<file path="config.mk">
export PLATFORM = asap7
export DESIGN_NAME = execute_mem_preg
export DESIGN_NICKNAME = d
export VERILOG_FILES = /design/src/rtl/execute_mem_preg.sv
export SDC_FILE = /design/constraint.sdc
export NUM_CORES = 1
export LEC_CHECK = 0
export BUFFER_PORTS_ARGS = -buffer_cell BUFx2_ASAP7_75t_R
export CAP_MARGIN = 5
export CORE_MARGIN = 3
export CORE_UTILIZATION = 28
export CORNER = BC
export DETAILED_ROUTE_END_ITERATION = 10
export PLACE_DENSITY = 0.5
export SLEW_MARGIN = 10
export SYNTH_ARGS = -nofsm -noshare
export SYNTH_HDL_FRONTEND = slang
export SYNTH_SLANG_ARGS = --single-unit
</file>
<file path="constraint.sdc">
# times in ps, capacitances in fF
create_clock -name clk -period 474 [get_ports clk]
set_input_delay 94.8 -clock clk [delete_from_list [all_inputs] [get_ports clk]]
set_output_delay 94.8 -clock clk [all_outputs]
set_load 5 [all_outputs]
</file>
<file path="src/rtl/execute_mem_preg.sv">
// rtl/execute_mem_preg.sv - Execute-to-Memory pipeline register with valid/ready handshake and one-entry skid buffer
// Optional feature macro: EXMEM_PERF_CNT_EN (adds stall_cnt / bubble_cnt performance counters)
module execute_mem_preg #(
  parameter int DATA_WIDTH     = 32,
  parameter int REG_ADDR_WIDTH = 5
) (
  input  logic                      clk,
  input  logic                      rst,
  input  logic                      flush,
  input  logic                      valid_e,
  output logic                      ready_e,
  input  logic [DATA_WIDTH-1:0]     ALUResultE,
  input  logic [DATA_WIDTH-1:0]     WriteDataE,
  input  logic [DATA_WIDTH-1:0]     PCPlus4E,
  input  logic [REG_ADDR_WIDTH-1:0] RdE,
  input  logic                      RegWriteE,
  input  logic                      MemWriteE,
  input  logic [1:0]                ResultSrcE,
  output logic                      valid_m,
  input  logic                      ready_m,
  output logic [DATA_WIDTH-1:0]     ALUResultM,
  output logic [DATA_WIDTH-1:0]     WriteDataM,
  output logic [DATA_WIDTH-1:0]     PCPlus4M,
  output logic [REG_ADDR_WIDTH-1:0] RdM,
  output logic                      RegWriteM,
  output logic                      MemWriteM,
  output logic [1:0]                ResultSrcM
`ifdef EXMEM_PERF_CNT_EN
  ,
  output logic [31:0]               stall_cnt,
  output logic [31:0]               bubble_cnt
`endif
);

  // One held instruction: every field Execute hands to Memory/Writeback
  typedef struct packed {
    logic [DATA_WIDTH-1:0]     alu_result;
    logic [DATA_WIDTH-1:0]     write_data;
    logic [DATA_WIDTH-1:0]     pc_plus4;
    logic [REG_ADDR_WIDTH-1:0] rd;
    logic                      reg_write;
    logic                      mem_write;
    logic [1:0]                result_src;
  } entry_t;

  // EMPTY: nothing held; FULL: main holds an entry; SKID: main and skid both hold entries
  typedef enum logic [1:0] {
    EMPTY = 2'd0,
    FULL  = 2'd1,
    SKID  = 2'd2
  } state_t;

  state_t state_q;
  logic   valid_q;
  logic   ready_q;
  entry_t in_entry;
  entry_t main_q;
  entry_t skid_q;
  logic   in_fire;
  logic   out_fire;

  assign in_entry.alu_result = ALUResultE;
  assign in_entry.write_data = WriteDataE;
  assign in_entry.pc_plus4   = PCPlus4E;
  assign in_entry.rd         = RdE;
  assign in_entry.reg_write  = RegWriteE;
  assign in_entry.mem_write  = MemWriteE;
  assign in_entry.result_src = ResultSrcE;

  // ready_e comes from a flop, so back-pressure from Memory never reaches Execute combinationally
  assign ready_e  = ready_q;
  assign valid_m  = valid_q;
  assign in_fire  = valid_e & ready_q;
  assign out_fire = valid_q & ready_m;

  // Occupancy FSM; valid/ready are registered alongside the state so they track it exactly
  always_ff @(posedge clk) begin
    if (rst) begin
      state_q <= EMPTY;
      valid_q <= 1'b0;
      ready_q <= 1'b1;
    end else if (flush) begin
      state_q <= EMPTY;
      valid_q <= 1'b0;
      ready_q <= 1'b1;
    end else begin
      case (state_q)
        EMPTY: begin
          if (in_fire) begin
            state_q <= FULL;
            valid_q <= 1'b1;
            ready_q <= 1'b1;
          end
        end
        FULL: begin
          if (in_fire && !out_fire) begin
            state_q <= SKID;
            valid_q <= 1'b1;
            ready_q <= 1'b0;
          end else if (!in_fire && out_fire) begin
            state_q <= EMPTY;
            valid_q <= 1'b0;
            ready_q <= 1'b1;
          end
        end
        SKID: begin
          if (out_fire) begin
            state_q <= FULL;
            valid_q <= 1'b1;
            ready_q <= 1'b1;
          end
        end
        default: begin
          state_q <= EMPTY;
          valid_q <= 1'b0;
          ready_q <= 1'b1;
        end
      endcase
    end
  end

  // Entry storage; a flush leaves the data untouched since the gated enables already hide it
  always_ff @(posedge clk) begin
    if (rst) begin
      main_q <= '0;
      skid_q <= '0;
    end else if (!flush) begin
      case (state_q)
        EMPTY: begin
          if (in_fire) main_q <= in_entry;
        end
        FULL: begin
          if (in_fire && out_fire) main_q <= in_entry;
          else if (in_fire)        skid_q <= in_entry;
        end
        SKID: begin
          // Skid always drains into main so the older entry leaves first
          if (out_fire) main_q <= skid_q;
        end
        default: ;
      endcase
    end
  end

  assign ALUResultM = main_q.alu_result;
  assign WriteDataM = main_q.write_data;
  assign PCPlus4M   = main_q.pc_plus4;
  assign RdM        = main_q.rd;
  assign ResultSrcM = main_q.result_src;
  // Write enables are qualified so a stale or flushed entry can never commit
  assign RegWriteM  = main_q.reg_write & valid_q;
  assign MemWriteM  = main_q.mem_write & valid_q;

`ifdef EXMEM_PERF_CNT_EN
  // Stall and bubble counters; only reset clears them, and they wrap naturally
  always_ff @(posedge clk) begin
    if (rst) begin
      stall_cnt  <= 32'd0;
      bubble_cnt <= 32'd0;
    end else begin
      if (valid_e && !ready_q) stall_cnt  <= stall_cnt + 32'd1;
      if (ready_m && !valid_q) bubble_cnt <= bubble_cnt + 32'd1;
    end
  end
`endif

endmodule

</file>
# After elaboration in Yosys (flattened, before gate mapping)
# Index checks and enable logic that the tools add are counted.
totals:
  register_bits: 214
  out_inout_bits: 107
op_classes:
  n_eq_ne: 6
  reduce_logical: 11
  n_bitwise: 6
  n_mux: 17
op_table:
  columns: ["cell", "n"]
  rows:
  - ["2-to-1 mux 105 bit", 3]
  - ["case mux 105 bit (3 select lines)", 1]
  - ["2-to-1 mux 2 bit", 4]
  - ["2-to-1 mux 1 bit", 6]
  - ["inequality test 2 bit (second input constant)", 3]
  - ["case mux 1 bit (3 select lines)", 2]
  - ["case mux 2 bit (3 select lines)", 1]
  - ["AND reduction 5 bit", 1]
  - ["AND 1 bit", 4]
  - ["AND reduction 4 bit", 1]
  - ["logical AND 1 bit", 3]
  - ["inequality test 3 bit (second input constant)", 1]
  - ["AND reduction 3 bit", 1]
  - ["nonzero test 3 bit", 1]
  - ["equality test 2 x 1 -> 1 bit (second input constant)", 1]
  - ["equality test 2 bit (second input constant)", 1]
  - ["logical NOT 1 bit", 2]
  - ["logical NOT 2 bit", 1]
  - ["NOT 1 bit", 2]
  - ["OR reduction 2 bit", 1]

# Longest topological paths before layout
depth:
  ltp_word: 6
  ltp_mapped: 7
  ltp_nobuf: 5

# Worst setup path before layout
# No wires, ideal clock.
synth_path:
  path_type: "input to register"
  start: "input rst"
  end: "register main_q, in the netlist ALUResultM[0]"
  stages: 7
  slack_ps: 236.7
  t_arrival_ps: 229.5
  path_cell_list: "BUFx3 INVx1 BUFx2 BUFx2 OA211x2 OA211x2 AO21x1"
synth_lines:
  columns: ["item", "line_no", "text"]
  rows:
  - ["from (decl)", "8", "input logic rst,"]
  - ["to (signal assigned)", "130", "if (in_fire) main_q <= in_entry;"]
  - ["to (signal assigned)", "133", "if (in_fire && out_fire) main_q <= in_entry;"]
  - ["to (signal assigned)", "138", "if (out_fire) main_q <= skid_q;"]
  - ["to (decl)", "57", "entry_t main_q;"]

# Final worst setup path
layout_path:
  start: "register state_q[1]"
  end: "register main_q, in the netlist ALUResultM[22]"
layout_via:
  elab_chain_len: 3
  word_cells_on_any_way: 9
  cone_classes: "eq/ne: 5; mux: 1; reduce/logical: 3"
layout_lines:
  columns: ["item", "line_no", "text"]
  rows:
  - ["from (decl)", "53", "state_t state_q;"]
  - ["from (signal assigned)", "79", "state_q <= EMPTY;"]
  - ["from (signal assigned)", "83", "state_q <= EMPTY;"]
  - ["from (signal assigned)", "90", "state_q <= FULL;"]
  - ["equality test 2 x 1 -> 1 bit, or another cell as far along", "128", "case (state_q)"]
  - ["inequality test 2 bit (no line) or nonzero test 3 bit (tied branches)", null, null]
  - ["AND reduction 5 bit (no line)", null, null]
# Parallel ways exist; a longest one is shown, timed or not.
# A chain may end at the register's enable or synchronous reset.

==> metrics.md <==
| Metric | Value |
|---|---|
| CTS Buf Count | `14` |
| Compound-cell area share of the yosys netlist | `0.334` |
| Root buf cell | `BUFx8` |
| Initial DRT Pass Iterations | `4` |
| Clk sink count | `214` |
| Core Region | `587 um^2` |
| Synth unique cells | `25` |
| CP top delay family | `compound AO/OA/AOI/OAI gates` |
| Setup Skew | `6.55 ps` |
| Slew @ Worst Pin | `291 ps` |
| Total track usage | `0.0581` |
| Port buffer count | `216` |
| Nets | `between 1500 and 2000` |
| Vias in the first global route | `approximately 11000` |
| Post-Route WL | `around 4.7 mm` |
| Yosys Warn Count | `1` |
| R2R depth | `6` |
| Global Route M4 Usage | `0.0271` |
| Simple-gate share of the synthesized area | `0.118` |
| Power, Total | `1590 uW` |
| Hold Path Origin | `ready_e` |
| FF-to-FF setup slack | `~90 ps` |
| CTS tree | `built` |
| Worst hold slack | `47.6 ps` |
| Slew HR | `0.0914` |
| Initial DRC Count | `300` |
| Vias per cell | `7.53` |
| Clock Pin Slew Worst Setup and Hold Paths | `around 13 ps` |
| M3 global-route usage | `0.104` |
| Power density over cell area | `roughly 9000 nW/um^2` |
| Terminus of the critical flop-to-flop path | `ALUResultM[22]` |
| Via Count | `12242` |
| Pleak | `0.112 uW` |
| Status | `complete, no violations` |
| Crit path cell chain | `INVx4, AND2x2, AO21x2, OAI21x1, BUFx6f, AO21x1` |
| Worst hold path endpoint | `ready_e` |
| Grt total ovfl | `0` |
| Global-route wire length before repair | `6.84 mm` |
| Post-CTS Hold Buffers | `0` |
| Synth-to-Final Area Change | `5.60%` |
| Die area | `~930 um^2` |
| Worst min path class | `reg2reg` |
| Number of H-tree levels | `1` |
| Max Fclk | `around 2600 MHz` |
| Clk buf depth | `3` |
| Layout cell share with drive strength beyond 1 | `0.408` |
| Grt M2 use | `0.132` |
| Die width | `roughly 30 um` |
| Largest net degree at the start of global routing | `106` |
| RSZ-0062 raised after global routing | `false` |
| R2r startpoint | `state_q[1]` |
| CP Capture Type | `flop` |
| Slowest CP cell | `AO21x2` |
| Most Used Layer, Global Route | `M2` |
| Worst skew pair latency | `65 ps` |
| Mapped Area | `168 um^2` |
| Setup CP Type | `reg2reg` |
| Avg WL per Cell | `around 2.9 um` |
| Initial Utilization | `0.286` |
| CP max stage delay | `59 ps` |
| Cts repair resizes | `0` |
| Antenna Nets Post-Route | `0` |
| Post-Syn Nets | `1538` |
| Buf/Inv on CP | `2` |
| Setup violators final | `0` |
| Mean post-synth cell area | `0.118 um^2` |
| Worst path required time | `528 ps` |
| Layout Utilization | `0.302` |
| Flops & latches, synth | `214` |
| Largest family of logic cells by synthesized area | `compound AO/OA/AOI/OAI gates` |
| XOR/XNOR Fraction of Synth Area | `0.000956` |
| WHS Path Cells | `2` |
| Crit-path max FO | `82` |
| Cells after Synth | `around 1400` |
| Final Wtd Congestion | `0.530` |
| Final hold vios | `0` |
| Arr. time, crit path | `~440 ps` |
| Crit start category | `flop` |
| Post-CTS setup buffer count | `0` |
| Final Max Tran Viols | `0` |
| Tmin final | `385 ps` |
| # DRC | `0` |
| Adder-cell area share of the yosys netlist | `0.000782` |
| Max VDD drop | `2.53 mV` |
| Num rows | `89` |
| DP HPWL | `2.98 mm` |
| Filler cells | `2796` |
| Tcrit/Tclk final | `0.812` |
| Ant. Diodes | `0` |
| I/O pin count | `217` |
| Post-synthesis sequential area ratio | `0.372` |
| Max-Cap Viols | `0` |
| DIE HEIGHT | `30.5 um` |
| Setup_tns | `0 ps` |
metrics by stage:
stage	worst slack, ps	instance area (um^2)	instances
global route	78.8	177	1626
floorplan	237	168	1428
detailed placement	123	171	1602
finish	88.9	177	1626
global placement	131	171	1602
CTS	131	177	1626
registers in the layout, indices dropped and copies added (netlist names):
signal / count
ALUResultM: 32
PCPlus4M: 32
RdM: 5
ResultSrcM: 2
WriteDataM: 32
main_q: 2
ready_e: 1
skid_q: 105
state_q: 2
valid_m: 1
power breakdown:
part / switching, uW / internal, uW
Clock: 263 / 337
Combinational: 134 / 116
Sequential: 22.1 / 721
Total: 419 / 1170
how the worst max path moves through the flow:
stage / start / end / cells after the start
finish: state_q[1] / ALUResultM[22] / 6
global route: state_q[1] / ALUResultM[22] / 6
CTS: state_q[1] / RdM[0] / 6
detailed placement: rst / PCPlus4M[14] / 6
global placement: rst / RdM[4] / 6
floorplan: rst / ALUResultM[0] / 7
cell usage in the layout, fill, tap and decap left out, drive strengths merged:
cell type  count
AND2           5
AND4           3
AO21         213
AO22           1
AO32           1
BUF          257
DFFHQN       214
INV          216
MAJ            1
NAND2        109
NOR2         108
OA211        316
OAI21          2
OR4            1
XOR2           1
kinds of logic after synthesis:
kind of cell    Yosys count
flops                   214
compound gates          533
xor+xnor                  1
fa+ha+maj                 1
simple gates            226
buf+inv                 453
area by class of cell:
class / instances / area (um^2) / share of cell area
Clock inverter: 2 / 0.146 / 0.000823
Timing Repair Buffer: 235 / 18.1 / 0.102
Tap cell: 178 / 5.19 / 0.0293
Multi-Input combinational cell: 761 / 76.2 / 0.430
Sequential cell: 214 / 62.4 / 0.352
Inverter: 214 / 9.49 / 0.0536
Clock buffer: 22 / 5.74 / 0.0324
cells in the mapped netlist (all sizes together):
master,n,share of area
INV,214,0.056
AND2,5,0.0026
AO32,1,0.00069
AND4,3,0.0018
BUF,239,0.12
MAJ,1,0.00078
OAI21,2,0.0014
NOR2,108,0.056
XOR2,1,0.00096
DFFHQN,214,0.37
AO21,213,0.11
OR4,1,0.00061
AO22,1,0.00078
OA211,316,0.22
NAND2,109,0.057
tightest hold or removal path, cell delays in order, from the launching register on:
cell and delay (ps):
DFFHQNx1 40, AO21x1 14, NAND2x1 5
per-layer routing:
| layer | vias up | wire length, um |
|---|---|---|
| M1 | 4722 | - |
| M2 | 6706 | 1930 |
| M3 | 670 | 1980 |
| M4 | 144 | 511 |
| M5 | 0 | 284 |
| M6 | 0 | 0 |
| M7 | - | 0 |
Power figures use the tool's default switching activity.
